### config.mk
export PLATFORM = asap7
export DESIGN_NAME = obi_mem_responder
export DESIGN_NICKNAME = d
export VERILOG_FILES = /design/src/rtl/obi_mem_responder_pkg.sv /design/src/rtl/obi_mem_rsp_fifo.sv /design/src/rtl/obi_mem_responder.sv
export SDC_FILE = /design/constraint.sdc
export NUM_CORES = 1
export LEC_CHECK = 0
export BUFFER_PORTS_ARGS = -buffer_cell BUFx2_ASAP7_75t_R
export CAP_MARGIN = 0
export CORE_ASPECT_RATIO = 1.25
export CORE_MARGIN = 1
export CORE_UTILIZATION = 39
export CORNER = TC
export CTS_CLUSTER_DIAMETER = 50
export CTS_CLUSTER_SIZE = 10
export DETAILED_ROUTE_END_ITERATION = 8
export PLACE_DENSITY = 0.65
export SLEW_MARGIN = 20
export SYNTH_ARGS = -nofsm -noshare
export SYNTH_HDL_FRONTEND = slang
export SYNTH_SLANG_ARGS = --single-unit
### constraint.sdc
# times in ps, capacitances in fF
create_clock -name clk_i -period 5710 [get_ports clk_i]
set_input_delay 856.5 -clock clk_i [delete_from_list [all_inputs] [get_ports clk_i]]
set_output_delay 856.5 -clock clk_i [all_outputs]
set_load 1 [all_outputs]
### src/rtl/obi_mem_responder_pkg.sv
// obi_mem_responder_pkg: shared constants and range check for the OBI memory responder
package obi_mem_responder_pkg;
  localparam int WordBytes = 4;
  function automatic logic in_range(input logic [63:0] off, input int unsigned num_words);
    return off < 64'(num_words) * 64'(WordBytes);
  endfunction
endpackage

### src/rtl/obi_mem_rsp_fifo.sv
// obi_mem_rsp_fifo: synchronous response FIFO with full/empty flags and occupancy count
module obi_mem_rsp_fifo #(
  parameter int Width = 8,
  parameter int Depth = 2,
  localparam int CW = $clog2(Depth + 1)
) (
  input  logic             clk_i,
  input  logic             rst_i,
  input  logic             push,
  input  logic             pop,
  input  logic [Width-1:0] wdata,
  output logic [Width-1:0] rdata,
  output logic             full,
  output logic             empty,
  output logic [CW-1:0]    count
);
  localparam int PW = Depth > 1 ? $clog2(Depth) : 1;
  logic [Width-1:0] mem [Depth];
  logic [PW-1:0] wptr, rptr;
  logic do_push, do_pop;
  assign full = count == CW'(Depth);
  assign empty = count == '0;
  assign do_push = push & ~full;
  assign do_pop = pop & ~empty;
  assign rdata = mem[rptr];
  always_ff @(posedge clk_i or posedge rst_i) begin
    if (rst_i) begin
      for (int i = 0; i < Depth; i++) mem[i] <= '0;
      wptr <= '0;
      rptr <= '0;
      count <= '0;
    end else begin
      if (do_push) mem[wptr] <= wdata;
      if (do_push) wptr <= wptr == PW'(Depth - 1) ? '0 : wptr + 1'b1;
      if (do_pop) rptr <= rptr == PW'(Depth - 1) ? '0 : rptr + 1'b1;
      count <= count + CW'(do_push) - CW'(do_pop);
    end
  end
endmodule

### src/rtl/obi_mem_responder.sv
// obi_mem_responder: OBI subordinate with byte-enabled word memory and buffered responses; OBI_MEM_RESP_ERR_EN enables range errors
module obi_mem_responder
  import obi_mem_responder_pkg::*;
#(
  parameter int                 AddrWidth = 32,
  parameter int                 DataWidth = 32,
  parameter int                 IdWidth   = 1,
  parameter int                 NumWords  = 16,
  parameter logic [AddrWidth-1:0] BaseAddr = '0,
  parameter int                 RspDepth  = 2
) (
  input  logic                   clk_i,
  input  logic                   rst_i,
  input  logic                   req_i,
  output logic                   gnt_o,
  input  logic [AddrWidth-1:0]   addr_i,
  input  logic                   we_i,
  input  logic [DataWidth/8-1:0] be_i,
  input  logic [DataWidth-1:0]   wdata_i,
  input  logic [IdWidth-1:0]     aid_i,
  output logic                   rvalid_o,
  input  logic                   rready_i,
  output logic [DataWidth-1:0]   rdata_o,
  output logic [IdWidth-1:0]     rid_o,
  output logic                   err_o
);
  localparam int IW = $clog2(NumWords);
  localparam int CW = $clog2(RspDepth + 1);
  typedef struct packed {
    logic [DataWidth-1:0] rdata;
    logic [IdWidth-1:0]   rid;
    logic                 err;
  } rsp_entry_t;
  logic [DataWidth-1:0] mem [NumWords];
  logic [AddrWidth-1:0] off;
  logic [IW-1:0] idx;
  logic hs, err, full, empty, unused;
  logic [CW-1:0] count;
  rsp_entry_t push_e, head;
  assign gnt_o = ~full;
  assign hs = req_i & gnt_o;
  assign off = addr_i - BaseAddr;
  assign idx = off[IW+1:2];
`ifdef OBI_MEM_RESP_ERR_EN
  assign err = ~in_range(64'(off), NumWords);
`else
  assign err = 1'b0;
`endif
  assign unused = ^{off, count};
  assign push_e = '{rdata: (we_i | err) ? '0 : mem[idx], rid: aid_i, err: err};
  always_ff @(posedge clk_i or posedge rst_i) begin
    if (rst_i) begin
      for (int w = 0; w < NumWords; w++) mem[w] <= '0;
    end else if (hs & we_i & ~err) begin
      for (int b = 0; b < DataWidth / 8; b++)
        if (be_i[b]) mem[idx][b*8+:8] <= wdata_i[b*8+:8];
    end
  end
  obi_mem_rsp_fifo #(.Width($bits(rsp_entry_t)), .Depth(RspDepth)) u_fifo (
    .clk_i (clk_i),
    .rst_i (rst_i),
    .push  (hs),
    .pop   (rvalid_o & rready_i),
    .wdata (push_e),
    .rdata (head),
    .full  (full),
    .empty (empty),
    .count (count)
  );
  assign rvalid_o = ~empty;
  assign rdata_o = head.rdata;
  assign rid_o = head.rid;
  assign err_o = head.err;
endmodule
# Word level (Yosys, flattened, before mapping)
# Cells that the tools add are included.
[totals]
ff_bits = 584
input_bits = 74
out_inout_bits = 36
word_cells = 75
[op_classes]
n_addsub = 4
magnitude_cmp = 5
n_eq_ne = 1
muxes = 31
bitwise_logic = 10
n_reduce_logical = 3
[ops]
columns = ["cell", "n"]
rows = [
  ["$mux 512", 7],
  ["$bwmux 512", 4],
  ["$demux 32 s4", 4],
  ["$mux 34", 4],
  ["$bmux 32 s4", 1],
  ["$mux 32", 4],
  ["$bwmux 68", 1],
  ["$demux 34 s1", 1],
  ["$mux 24", 1],
  ["$mux 16", 1],
  ["$mux 8", 1],
  ["$and 1x1->1", 5],
  ["$ge 5x5->1 const B", 1],
  ["$lt 5x1->1 const B", 1],
  ["$not 4->5", 1],
  ["$ge 2x2->1 const B", 2],
  ["$not 1->2", 2],
  ["$add 1x1->1 const B", 2],
  ["$add 2x1->2", 1],
  ["$eq 2x2->1 const B", 1],
  ["$logic_and 1x1->1", 2],
  ["$logic_not 2->1", 1],
  ["$lt 2x1->1 const B", 1],
  ["$mux 1", 2],
  ["other kinds (2)", 3],
]

# Logic depth before layout (Yosys ltp)
# Gate-level depths: netlist of run 1.
[depth]
word_depth = 16
mapped_depth = 9
ltp_nobuf = 5

# Cells and area by module
# A second synthesis of run 1 with hierarchy kept.
[hier_totals]
cells_unflattened = 3047
area_unflattened_um2 = 447.854
[modules_own_cells]
columns = ["mod", "instances", "cells_each", "area_each_um2", "seq_area_each_um2"]
rows = [
  ["obi_mem_responder", 1, 2690, 394.506, 194.089],
  ["obi_mem_rsp_fifo", 1, 357, 53.348, 27.294],
]

# Worst setup path after synthesis of run 1
# OpenSTA, ideal clock, no wires.
[synth_path]
path_kind = "input-to-reg"
start = "input port addr_i[3]"
end = "register mem[456] (netlist name)"
setup_time_ps = 18.8
arrival_time_ps = 1051.2
required_time_ps = 5691.2
path_slack_ps = 4640.0
path_stages = 7
path_buffers = 2
cell_sequence = "BUFx3 INVx2 AND3x1 NAND2x1 BUFx6f NAND2x1 OA21x2"
[synth_via]
elab_chain_cells = 13
word_cells_on_any_way = 20
cone_classes = "2 x order compare; 16 x mux; 1 x bitwise; 1 x reduce/logical"
[synth_rtl]
columns = ["element", "line", "source"]
rows = [
  ["start, declared", "obi_mem_responder.sv:16", "input logic [AddrWidth-1:0] addr_i,"],
  ["$not 4->5 (implied by the code) *", "obi_mem_responder.sv:56", "if (be_i[b]) mem[idx][b*8+:8] <= wdata_i[b*8+:8];"],
  ["$ge 5x5->1 (implied by the code) (tied with other cells)", "obi_mem_responder.sv:56", ""],
  ["$logic_and 1x1->1 (implied by the code) or $bwmux 512 (tied branches)", "obi_mem_responder.sv:56", ""],
  ["$mux 16 (implied by the code) or $mux 512 (tied branches)", "obi_mem_responder.sv:56", ""],
  ["$demux 32 s4 or $mux 512 (tied branches)", "obi_mem_responder.sv:56, obi_mem_responder.sv:54", ""],
  ["$bwmux 512", "obi_mem_responder.sv:56", ""],
  ["$mux 512", "obi_mem_responder.sv:56", ""],
  ["$mux 512", "obi_mem_responder.sv:54", "end else if (hs & we_i & ~err) begin"],
  ["$bwmux 512", "obi_mem_responder.sv:56", ""],
  ["$mux 512", "obi_mem_responder.sv:56", ""],
  ["$mux 512", "obi_mem_responder.sv:54", ""],
  ["$bwmux 512", "obi_mem_responder.sv:56", ""],
  ["$mux 512 *", "obi_mem_responder.sv:56", ""],
  ["end signal, assigned by index", "obi_mem_responder.sv:56", ""],
  ["end, declared", "obi_mem_responder.sv:34", "logic [DataWidth-1:0] mem [NumWords];"],
]
# Mark *: on every way between the ends. The rest lies on a longest branch, timed or not. The select of a mux whose other input is x is not followed.
# A chain may end at the register's enable or synchronous reset.

# Worst setup path in the final report of run 1
[layout_path]
start = "register u_fifo.rptr"
end = "output port rdata_o[24]"
[layout_via]
elab_chain_cells = 4
[layout_rtl]
columns = ["element", "line", "source"]
rows = [
  ["start, declared", "obi_mem_rsp_fifo.sv:19", "logic [PW-1:0] wptr, rptr;"],
  ["start signal, assigned", "obi_mem_rsp_fifo.sv:35", "if (do_pop) rptr <= rptr == PW'(Depth - 1) ? '0 : rptr + 1'b1;"],
  ["$not 1->2 (implied by the code)", "obi_mem_rsp_fifo.sv:25", "assign rdata = mem[rptr];"],
  ["$mux 34 (implied by the code) (3 in series)", "obi_mem_rsp_fifo.sv:25", ""],
  ["end, declared", "obi_mem_responder.sv:23", "output logic [DataWidth-1:0] rdata_o,"],
]
# Every way passes these cells. The select of a mux whose other input is x is not followed.

==> reports/qor.csv, run 1 <==
stage,metric,value,unit
layout,diodes,0,
route,drt_iter0_markers,758,
worst_setup_path,r2r.worst_path.cells,6,
route,finalWirelength,10.0,mm
route,detail_route.vias_per_cell,7.57,
run,maxCapViolCount,0,
worst_setup_path,crit_chain,BUFx3 -> NAND2x1 -> OA21x2 -> BUFx2,
floorplanning,chipHeight,40.5,µm
route,via_count,30100,
synth,synth-seq-area-share,47.6,%
worst_setup_path,cp_top_delay_family,flip-flops,
place,dp_slack,4358,ps
grt,gr_usage_total,8.93,%
clock_tree,max-clock-path-buffers,3,
timing,max_clock_freq,782,MHz
timing,finalClockSkew,9.31,ps
grt,grt_start_max_net_pins,102,
worst_setup_path,critPathLaunch,u_fifo.rptr,
clock_tree,cts.sinks,582,
timing,rsz0062_at_grt,no,
place,finalWeightedCongestion,0.551,
layout,final_nets,3694,
floorplanning,io_pins,110,
worst_setup_path,timing.critical_path.arrival,423,ps
clock_tree,cts.reportedPaths.clkPinSlew,11,ps
layout,area_delta_synth_final,9.26,%
floorplanning,placementRows,142,
grt,first_pass_grt_wire_length,15.2,mm
timing,final_min_period_over_clock_period,22.4,%
clock_tree,htreeDepth,3,
worst_setup_path,rr_startpoint,u_fifo.count[0],
synth,post_synth_num_cell_types,35,
route,antenna_violating_nets_post_route,0,
clock_tree,cts_made_buffers,68,
worst_setup_path,critPathMaxFanout,54,
power,worst_ir_drop_vdd,0.376,mV
worst_setup_path,cp_num_cells,4,
timing,post-route-min-period,1279,ps
worst_setup_path,cp-start-kind,flip-flop,
synth,synth-seq-cells,582,
timing,finalWorstSetupSlack,4431,ps
synth,synthesis.area_per_instance,0.149,µm²
power,power_leakage,0.347,µW
status,outcome,"complete, no violations",
worst_setup_path,ff2ff_setup_slack,5229,ps
min_path,hold_path_depth,2,
clock_tree,postCtsSetupBuffers,0,
clock_tree,post_cts_resize_count,0,
floorplanning,die_width,32.8,µm
timing,slew_viol_final,0,
route,wl_per_cell,2.52,µm
layout,finalCoreUtilization,42.9,%
clock_tree,ctsHoldBuffers,0,
power,fin_total_pwr,405,µW
synth,syn-instance-count,3105,
place,port_buffers,80,
timing,tns,0,ps
worst_setup_path,cp_slowest_stage_delay,106,ps
power,power_density,800,nW/µm²
worst_setup_path,timing.setup.critical_path_class,reg -> out,
worst_setup_path,slowest_stage,DFFASRHQNx1_ASAP7_75t_R,
worst_setup_path,critical_path.endpoint,rdata_o[24],
layout,fraction_of_layout_instances_using_a_drive_strength_above_1,27.2,%
floorplanning,start_util,39.3,%
timing,slew_headroom,17.4,%
grt,globalRoute.totalOverflow,0,
min_path,hold_path_class,reg -> reg,
clock_tree,cts_tree,built,
synth,area_of_the_mapped_netlist,464,µm²
worst_setup_path,worst_ep_required_time,4854,ps
timing,setup-violations-final,0,
worst_setup_path,path_buf_inv,2,
floorplanning,die_area,1330,µm²
grt,first_global_vias,26400,
clock_tree,clock_tree.root_cell,BUFx8_ASAP7_75t_R,
timing,worst_slew_pin_slew,264,ps
synth,yosys_warnings,1,
worst_setup_path,end_kind,output pin,
floorplanning,core,1180,µm²
clock_tree,clk-insertion-delay-late,101,ps
route,drt-pass1-iter-count,4,
timing,timing.final.hold_violations,0,
place,post-dp-hpwl,6.23,mm
route,remaining_drc_errors,0,
worst_setup_path,r2r_end,mem[128],
## worst min-delay path, delay by kind of cell (launching register included)
family	cells	cell delay, ps
flops	1	56
compound gates	1	16
simple gates	1	10
## state kept, by name, indices dropped and copies added (netlist names)
name	cells
u_fifo.wptr	1
mem	512
u_fifo.mem	66
u_fifo.count	2
u_fifo.rptr	1
## metrics by stage
step / hold slack, ps / cell area [µm²] / cells
global route: 70.3 / 507 / 3982
global placement: 69.6 / 483 / 3903
CTS: 69.7 / 506 / 3979
finish: 69.7 / 507 / 3982
floorplan: 68.3 / 489 / 3686
detailed placement: 69.7 / 483 / 3903
## layer usage
metal | up-vias | track usage, % | routed length (µm)
M2 | 17500 | 21.9 | 3860
M1 | 10900 | - | -
M4 | 133 | 2.19 | 1030
M5 | 0 | 1.62 | 175
M6 | 0 | 0 | 0
M3 | 1613 | 18.1 | 4950
M7 | - | 0 | 0
## cell families after synthesis
| group | synth area share (%) |
|---|---|
| other cells | 0.0189 |
| compound gates | 27.4 |
| xor+xnor | 0.0346 |
| flops | 47.6 |
| buf+inv | 7.98 |
| simple gates | 17.0 |
## where the power goes
part,internal (µW),switching (µW)
logic,60.1,51.9
clock network,78.8,50.3
registers,147,16.7
## how the worst min path moves through the flow
stage                         from       end  slack [ps]
after floorplan           mem[192]  mem[192]          68
after global placement    mem[201]  mem[201]          70
after detailed placement  mem[195]  mem[195]          70
after CTS                 mem[195]  mem[195]          70
after global routing      mem[195]  mem[195]          70
final                     mem[196]  mem[196]          70
## Yosys cell counts (all sizes together)
master / count / area [µm²]
NAND2: 512 / 45.5
AO21: 356 / 31.2
AND4: 9 / 1.01
BUF: 253 / 25.2
XNOR2: 1 / 0.160
NAND3: 6 / 0.962
DFFASRHQN: 582 / 221
AND2: 83 / 8.14
TIEHI: 1 / 0.0437
AOI21: 32 / 3.73
INV: 267 / 11.8
AND3: 7 / 0.729
OAI21: 1 / 0.117
OR3: 4 / 0.350
AO211: 18 / 4.20
NOR3: 64 / 10.3
AO221: 64 / 9.33
OA211: 165 / 19.2
NOR2: 132 / 11.6
OA21: 499 / 50.9
TIELO: 1 / 0.0437
AOI211: 48 / 8.40
## final cells by class
class / count / area (µm²)
clock buffers: 70 / 21.1
inverters: 267 / 11.9
tie cells: 583 / 25.5
flip-flops and latches: 582 / 221
repair buffers: 117 / 9.84
well taps: 356 / 10.4
fillers: 5727 / 674
clock inverters: 6 / 1.28
multi-input cells: 2001 / 206
## placed cells by master, fill, tap and decap left out, drive strengths merged, types with 4 or more instances in the layout
cell type	count
NAND2	512
AO221	64
AOI211	48
NOR2	132
AND3	7
OA211	165
TIEHI	582
AOI21	32
AND4	9
INV	271
NAND3	6
NOR3	64
AO211	18
DFFASRHQN	582
OR3	4
BUF	187
AO21	356
OA21	499
AND2	83
Note: power is estimated with default switching activity, not from simulation.
==> run 2: changes to the inputs <==
==> constraint.sdc (replaced) <==
# times in ps, capacitances in fF
create_clock -name clk_i -period 1180 [get_ports clk_i]
set_input_delay 177 -clock clk_i [delete_from_list [all_inputs] [get_ports clk_i]]
set_output_delay 177 -clock clk_i [all_outputs]
set_load 1 [all_outputs]
==> run 2 against run 1 <==
Net effect:
- sequential share of layout area down 0.15 points
- die area unchanged
- combinational power increased to 4.9 times the previous value
- global-route usage shrank 0.098 points
- first-iteration DRC count rose by 5.9%
- register-to-register slack worse by 4500 ps
- total power grew to 4.9 times the previous value
- sequential power grew to 4.8 times the previous value
- flip-flop and latch count unchanged
- via count decreased by 0.42%
- worst hold slack improved by 0.44 ps
- count of clock-buffer cells in the layout unchanged
==> reports/qor.csv, run 2 (synthesis gave the netlist of run 1 again) <==
stage,metric,value,unit,change
layout,area_delta_synth_final,9.63,%,
floorplanning,die_area,1330,µm²,unchanged
grt,globalRoute.totalOverflow,0,,unchanged
grt,grt_use_m3,18.0,%,-0.079 points
clock_tree,cts.reportedPaths.clkPinSlew,10,ps,about the same
grt,first_pass_grt_wire_length,15.0,mm,-0.86%
grt,m4_layer_usage_reported_by_global_route,2.25,%,+0.063 points
layout,final_nets,3693,,-0.027%
clock_tree,post_cts_resize_count,0,,unchanged
worst_setup_path,slowest_stage,BUFx3_ASAP7_75t_R,,
clock_tree,clk-insertion-delay-late,100,ps,about the same
worst_setup_path,critPathLaunch,addr_i[3],,
grt,grt_most_used_layer,M2,,
route,via_count,30000,,-0.42%
timing,worst_slew_pin_slew,290,ps,+25.7 ps
clock_tree,ctsHoldBuffers,0,,unchanged
run,maxCapViolCount,0,,unchanged
timing,timing.final.hold_violations,0,,unchanged
power,power_density,3870,nW/µm²,+380%
clock_tree,htreeDepth,3,,unchanged
min_path,timing.hold.worst.start,mem[198],,
route,drt-pass1-iter-count,4,,unchanged
layout,fraction_of_layout_instances_using_a_drive_strength_above_1,27.2,%,about the same
clock_tree,postCtsSetupBuffers,0,,unchanged
power,worst_ir_drop_vdd,1.65,mV,+340%
timing,final_min_period_over_clock_period,48.5,%,
place,post-dp-hpwl,6.12,mm,-1.8%
worst_setup_path,crit_chain,BUFx3 -> INVx3 -> BUFx3 -> AND4x2 -> NAND2x1 -> NAND2x1 -> OA21x2,,
grt,gr_usage_total,8.84,%,-0.098 points
timing,tns,0,ps,unchanged
route,m4WireLength,1.05,mm,+1.5%
place,finalWeightedCongestion,0.551,,about the same
timing,slew_headroom,9.32,%,-8.0 points
worst_setup_path,rr_startpoint,u_fifo.count[1],,
layout,multi_input_area,206,µm²,unchanged
power,power_leakage,0.350,µW,+0.77%
floorplanning,die_width,32.8,µm,unchanged
layout,diodes,0,,unchanged
route,detail_route.vias_per_cell,7.54,,-0.40%
clock_tree,cts_tree,built,,
worst_setup_path,cp_slowest_stage_delay,108,ps,+2 ps
min_path,hold_path_class,reg -> reg,,
timing,slew_viol_final,0,,unchanged
worst_setup_path,cp-start-kind,input pin,,
timing,setup-violations-final,0,,unchanged
route,drt_iter0_markers,803,,+5.9%
layout,nFillCells,5645,,-1.4%
route,antenna_violating_nets_post_route,0,,unchanged
status,outcome,"complete, no violations",,
timing,max_clock_freq,1750,MHz,
timing,post-route-min-period,572,ps,
route,wl_per_cell,2.49,µm,-0.91%
route,m3RoutedLength,4.93,mm,-0.44%
layout,layout_common_cells,"DFFASRHQNx1_ASAP7_75t_R (582), TIEHIx1_ASAP7_75t_R (582), NAND2x1_ASAP7_75t_R (499), OA21x2_ASAP7_75t_R (499), AO21x1_ASAP7_75t_R (354)",,
layout,layout_top_registers,"mem (512), u_fifo.mem (66), u_fifo.count (2)",,
floorplanning,core,1180,µm²,unchanged
route,m2Wirelength,3.78,mm,-2.1%
place,port_buffers,80,,unchanged
worst_setup_path,timing.critical_path.arrival,646,ps,+223 ps
clock_tree,cts_made_buffers,68,,unchanged
floorplanning,placementRows,142,,unchanged
timing,finalClockSkew,10.1,ps,+0.761 ps
power,fin_total_pwr,1970,µW,+390%
floorplanning,start_util,39.3,%,unchanged
layout,max_flop_register,mem,,
clock_tree,clock_tree.root_cell,BUFx8_ASAP7_75t_R,,
clock_tree,cts.sinks,582,,unchanged
clock_tree,max-clock-path-buffers,3,,unchanged
floorplanning,io_pins,110,,unchanged
worst_setup_path,end_kind,flip-flop,,
worst_setup_path,worst_ep_required_time,1253,ps,-3600 ps
grt,grt_util_m2,21.4,%,-0.49 points
layout,number_of_flip_flops_under_the_largest_register_name,512,,unchanged
floorplanning,chipHeight,40.5,µm,unchanged
worst_setup_path,path_buf_inv,3,,+1
worst_setup_path,cp_top_delay_family,buffers and inverters,,
layout,ff_latch_area,221,µm²,unchanged
worst_setup_path,timing.setup.critical_path_class,in -> reg,,
grt,first_global_vias,26400,,-0.083%
worst_setup_path,critPathMaxFanout,65,,+20%
timing,rsz0062_at_grt,no,,
grt,grt_start_max_net_pins,156,,+53%
route,finalWirelength,9.92,mm,-0.94%
route,remaining_drc_errors,0,,unchanged
run 2: cell type report:
type                       count  area share (%)
clock buffer                  70            4.16
sequential                   582            43.4
tie                          583            5.02
timing repair buffer         116            2.26
clock inverter                 6           0.252
multi-input combinational   2001            40.5
inverter                     267            2.35
tap                          356            2.04
run 2: power by group:
group | internal, µW | total, µW | switching, µW
clock | 381 | 625 | 243
sequential | 711 | 789 | 78.7
combinational | 296 | 551 | 254
total | 1390 | 1970 | 576
run 2: stage by stage:
stage,area [µm²],utilization [%],hold slack (ps),setup slack (ps),instances
CTS,506,42.8,70.3,612,3974
global route,508,43.1,71.2,594,3981
global placement,483,40.9,69.9,514,3898
floorplan,489,-,68.3,196,3686
finish,508,43.1,70.2,608,3981
detailed placement,483,40.9,69.7,510,3898
run 2: layer usage:
layer  share of wire [%]  vias up
M7                     0        -
M6                     0        0
M5                   1.7        0
M4                    11      141
M3                    50     1554
M2                    38    17400
M1                     -    10900
run 2: worst register-to-register path: cells and delay by family, from the launching register on:
kind                   cells  stage delay, ps
buffers and inverters      2             112
and+or+nand+nor            2             155
AOI/OAI and AO/OA          2             132
DFF                        1              80
run 2: worst paths after layout:
kind | slack (ps) | to | cells after the start
worst min register to register | 70 | mem[198] | 2
worst max-delay path | 608 | mem[331] | 7
max in group asynchronous | 855 | mem[231] | 3
min in group asynchronous | 92 | mem[213] | 2
worst max register to register | 689 | u_fifo.mem[24] | 6
worst min-delay path | 70 | mem[198] | 2
==> run 3: changes to the inputs <==
--- a/config.mk
+++ b/config.mk
@@ -5,6 +5,7 @@
 export SDC_FILE = /design/constraint.sdc
 export NUM_CORES = 1
 export LEC_CHECK = 0
+export ABC_AREA = 1
 export BUFFER_PORTS_ARGS = -buffer_cell BUFx2_ASAP7_75t_R
 export CAP_MARGIN = 0
 export CORE_ASPECT_RATIO = 1.25
==> constraint.sdc (replaced) <==
# times in ps, capacitances in fF
create_clock -name clk_i -period 590 [get_ports clk_i]
set_input_delay 88.5 -clock clk_i [delete_from_list [all_inputs] [get_ports clk_i]]
set_output_delay 88.5 -clock clk_i [all_outputs]
set_load 1 [all_outputs]
==> run 3 against run 2 <==
Net effect:
- count of clock-buffer cells in the layout is 1 higher
- critical endpoint is now rdata_o[6]
- critical path type is now reg -> out
- sequential share of layout area is 1.6 points lower
- final cell count is 12% higher
- total power is 120% higher
==> reports/qor.csv, run 3 <==
stage,metric,value,unit,change
worst_setup_path,critPathLaunch,u_fifo.rptr,,
min_path,timing.hold.worst.start,aid_i,,
run,maxCapViolCount,0,,unchanged
synth,synth_area_leader_cell,DFFASRHQNx1_ASAP7_75t_R,,
power,fin_total_pwr,4340,µW,+120%
clock_tree,cts_made_buffers,68,,unchanged
layout,area_delta_synth_final,7.38,%,
synth,post_synth_most_frequent_cells,"DFFASRHQNx1_ASAP7_75t_R (582), NOR2x1_ASAP7_75t_R (558), AO21x1_ASAP7_75t_R (525), NAND2x1_ASAP7_75t_R (432), INVx1_ASAP7_75t_R (426)",,
synth,yosys.area_share.simple,23.2,%,+6.2 points
synth,synth-seq-cells,582,,unchanged
clock_tree,cts_tree,built,,
synth,synthAdderAreaFrac,0,%,unchanged
floorplanning,die_width,33.8,µm,+2.8%
timing,finalClockSkew,9.12,ps,-0.953 ps
grt,gr_usage_total,8.92,%,+0.080 points
worst_setup_path,critPathMaxFanout,53,,-18%
synth,synth_top_cells_by_area,"DFFASRHQNx1_ASAP7_75t_R (45%), NOR2x1_ASAP7_75t_R (9.9%), AO21x1_ASAP7_75t_R (9.3%), NAND2x1_ASAP7_75t_R (7.7%), AOI21x1_ASAP7_75t_R (7.6%)",,
worst_setup_path,worst_ep_required_time,501,ps,-752 ps
layout,finalCoreUtilization,42.2,%,-0.83 points
timing,post-route-min-period,462,ps,
worst_setup_path,crit_chain,BUFx10 -> NOR2x1 -> AO21x1 -> BUFx2,,
power,worst_ir_drop_vdd,4.24,mV,+160%
synth,yosys_warnings,1,,unchanged
layout,final_nets,4171,,+13%
timing,final_min_period_over_clock_period,78.3,%,
synth,synth-seq-area-share,44.9,%,-2.7 points
timing,slew_viol_final,0,,unchanged
clock_tree,htreeDepth,3,,unchanged
clock_tree,clock_tree.root_cell,BUFx8_ASAP7_75t_R,,
clock_tree,ctsHoldBuffers,0,,unchanged
route,wl_per_cell,2.35,µm,-5.9%
layout,layout_common_cells,"DFFASRHQNx1_ASAP7_75t_R (582), TIEHIx1_ASAP7_75t_R (582), NOR2x1_ASAP7_75t_R (558), AO21x1_ASAP7_75t_R (525), NAND2x1_ASAP7_75t_R (432)",,
power,power_leakage,0.334,µW,-4.6%
worst_setup_path,timing.setup.critical_path_class,reg -> out,,
clock_tree,cts.sinks,582,,unchanged
worst_setup_path,path_buf_inv,2,,-1
min_path,hold_path_class,in -> reg,,
clock_tree,postCtsSetupBuffers,0,,unchanged
floorplanning,start_util,39.3,%,+0.047 points
timing,slew_headroom,26.3,%,+17 points
clock_tree,post_cts_resize_count,0,,unchanged
synth,synth-async-reset-ratio,100,%,unchanged
layout,instances_no_fill,4466,,+12%
synth,synth_comb_area_leader,simple AND/OR/NAND/NOR gates,,
grt,grt_use_m3,18.4,%,+0.43 points
timing,finalWorstSetupSlack,128,ps,-480 ps
place,dp_slack,130,ps,-380 ps
route,remaining_drc_errors,0,,unchanged
synth,area_of_the_mapped_netlist,491,µm²,+6.0%
place,numPlacedInstances,4392,,+13%
layout,multi_input_area,219,µm²,+6.5%
grt,first_global_vias,27800,,+5.5%
layout,fraction_of_layout_instances_using_a_drive_strength_above_1,9.63,%,-18 points
worst_setup_path,cp_top_delay_family,flip-flops,,
timing,rsz0062_at_grt,no,,
synth,synth_xor_area_share,0.163,%,+0.13 points
floorplanning,core,1250,µm²,+5.9%
layout,max_flop_register,mem,,
synth,post-synth-top-area-fraction,44.9,%,-2.7 points
layout,nFillCells,6118,,+8.4%
route,drt_iter0_markers,667,,-17%
grt,first_pass_grt_wire_length,15.9,mm,+6.1%
clock_tree,cts.reportedPaths.clkPinSlew,11,ps,about the same
route,via_count,31300,,+4.3%
clock_tree,clk-insertion-delay-late,99,ps,about the same
place,finalWeightedCongestion,0.555,,+0.74%
worst_setup_path,timing.critical_path.arrival,373,ps,-272 ps
layout,layout_top_registers,"mem (512), u_fifo.mem (66), u_fifo.count (2)",,
worst_setup_path,cp_slowest_stage_delay,114,ps,+6 ps
timing,tns,0,ps,unchanged
floorplanning,placementRows,146,,+2.8%
synth,post_synth_num_cell_types,30,,-14%
synth,synth_compound_area_share,21.3,%,-6.1 points
route,drt-pass1-iter-count,4,,unchanged
grt,m4_layer_usage_reported_by_global_route,1.85,%,-0.40 points
synth,yosys.cell_count.top_type,DFFASRHQNx1_ASAP7_75t_R,,
route,antenna_violating_nets_post_route,0,,unchanged
worst_setup_path,slowest_stage,DFFASRHQNx1_ASAP7_75t_R,,
place,port_buffers,80,,unchanged
floorplanning,chipHeight,41.7,µm,+2.8%
place,post-dp-hpwl,6.68,mm,+9.2%
synth,synthesis.area_per_instance,0.136,µm²,-9.0%
timing,timing.final.hold_violations,0,,unchanged
grt,grt_start_max_net_pins,171,,+9.6%
layout,diodes,0,,unchanged
power,power_density,8230,nW/µm²,+110%
layout,ff_latch_area,221,µm²,unchanged
synth,syn-instance-count,3616,,+16%
route,finalWirelength,10.5,mm,+5.6%
floorplanning,io_pins,110,,unchanged
timing,worst_slew_pin_slew,236,ps,-54.2 ps
timing,setup-violations-final,0,,unchanged
status,outcome,"complete, no violations",,
grt,grt_most_used_layer,M2,,
grt,globalRoute.totalOverflow,0,,unchanged
clock_tree,max-clock-path-buffers,3,,unchanged
worst_setup_path,end_kind,output pin,,
synth,dominantRegCellSynth,DFFASRHQNx1_ASAP7_75t_R,,
floorplanning,die_area,1410,µm²,+5.7%
route,detail_route.vias_per_cell,7.01,,-7.0%
worst_setup_path,cp-start-kind,flip-flop,,
timing,max_clock_freq,2160,MHz,
grt,grt_util_m2,21.6,%,+0.23 points
layout,number_of_flip_flops_under_the_largest_register_name,512,,unchanged
worst_setup_path,rr_startpoint,u_fifo.count[0],,
run 3: kinds of logic after synthesis:
family | count (synthesis)
other cells | 2
simple gates | 1284
flops | 582
buf+inv | 715
compound gates | 1028
xor+xnor | 5
run 3: per-stage QoR:
step / hold slack, ps / cell area [µm²]
2_1_floorplan: 67.8 / 517
3_3_place_gp: 69.5 / 505
3_5_place_dp: 69.5 / 505
4_1_cts: 9.11 / 527
5_1_grt: 8.86 / 528
6_report: 16.4 / 528
run 3: routing by layer:
layer / up-vias / wire length (µm) / part of all wire (%)
M7: - / 0 / 0
M6: 0 / 0 / 0
M5: 4 / 218 / 2.1
M4: 162 / 1010 / 9.6
M3: 1629 / 5250 / 50
M2: 17800 / 4000 / 38
M1: 11700 / - / -
run 3: final timing paths:
path / endpoint / slack, ps / cells past startpoint
max in group asynchronous: mem[130] / 359 / 4
min in group asynchronous: u_fifo.mem[46] / 16 / 2
setup reg to reg: mem[174] / 180 / 6
hold / removal: u_fifo.mem[35] / 16 / 2
hold reg to reg: u_fifo.mem[43] / 69 / 3
setup / recovery: rdata_o[6] / 128 / 4
run 3: power breakdown:
part	switching (µW)	internal, µW
combinational	719	616
clock	475	767
sequential	210	1560
run 3: cell type report:
cell class	instances	area share, %
flip-flops and latches	582	41.8
well taps	366	2.02
repair buffers	116	2.03
multi-input cells	2317	41.5
inverters	429	3.62
clock buffers	71	4.07
tie cells	583	4.83
clock inverters	2	0.0884
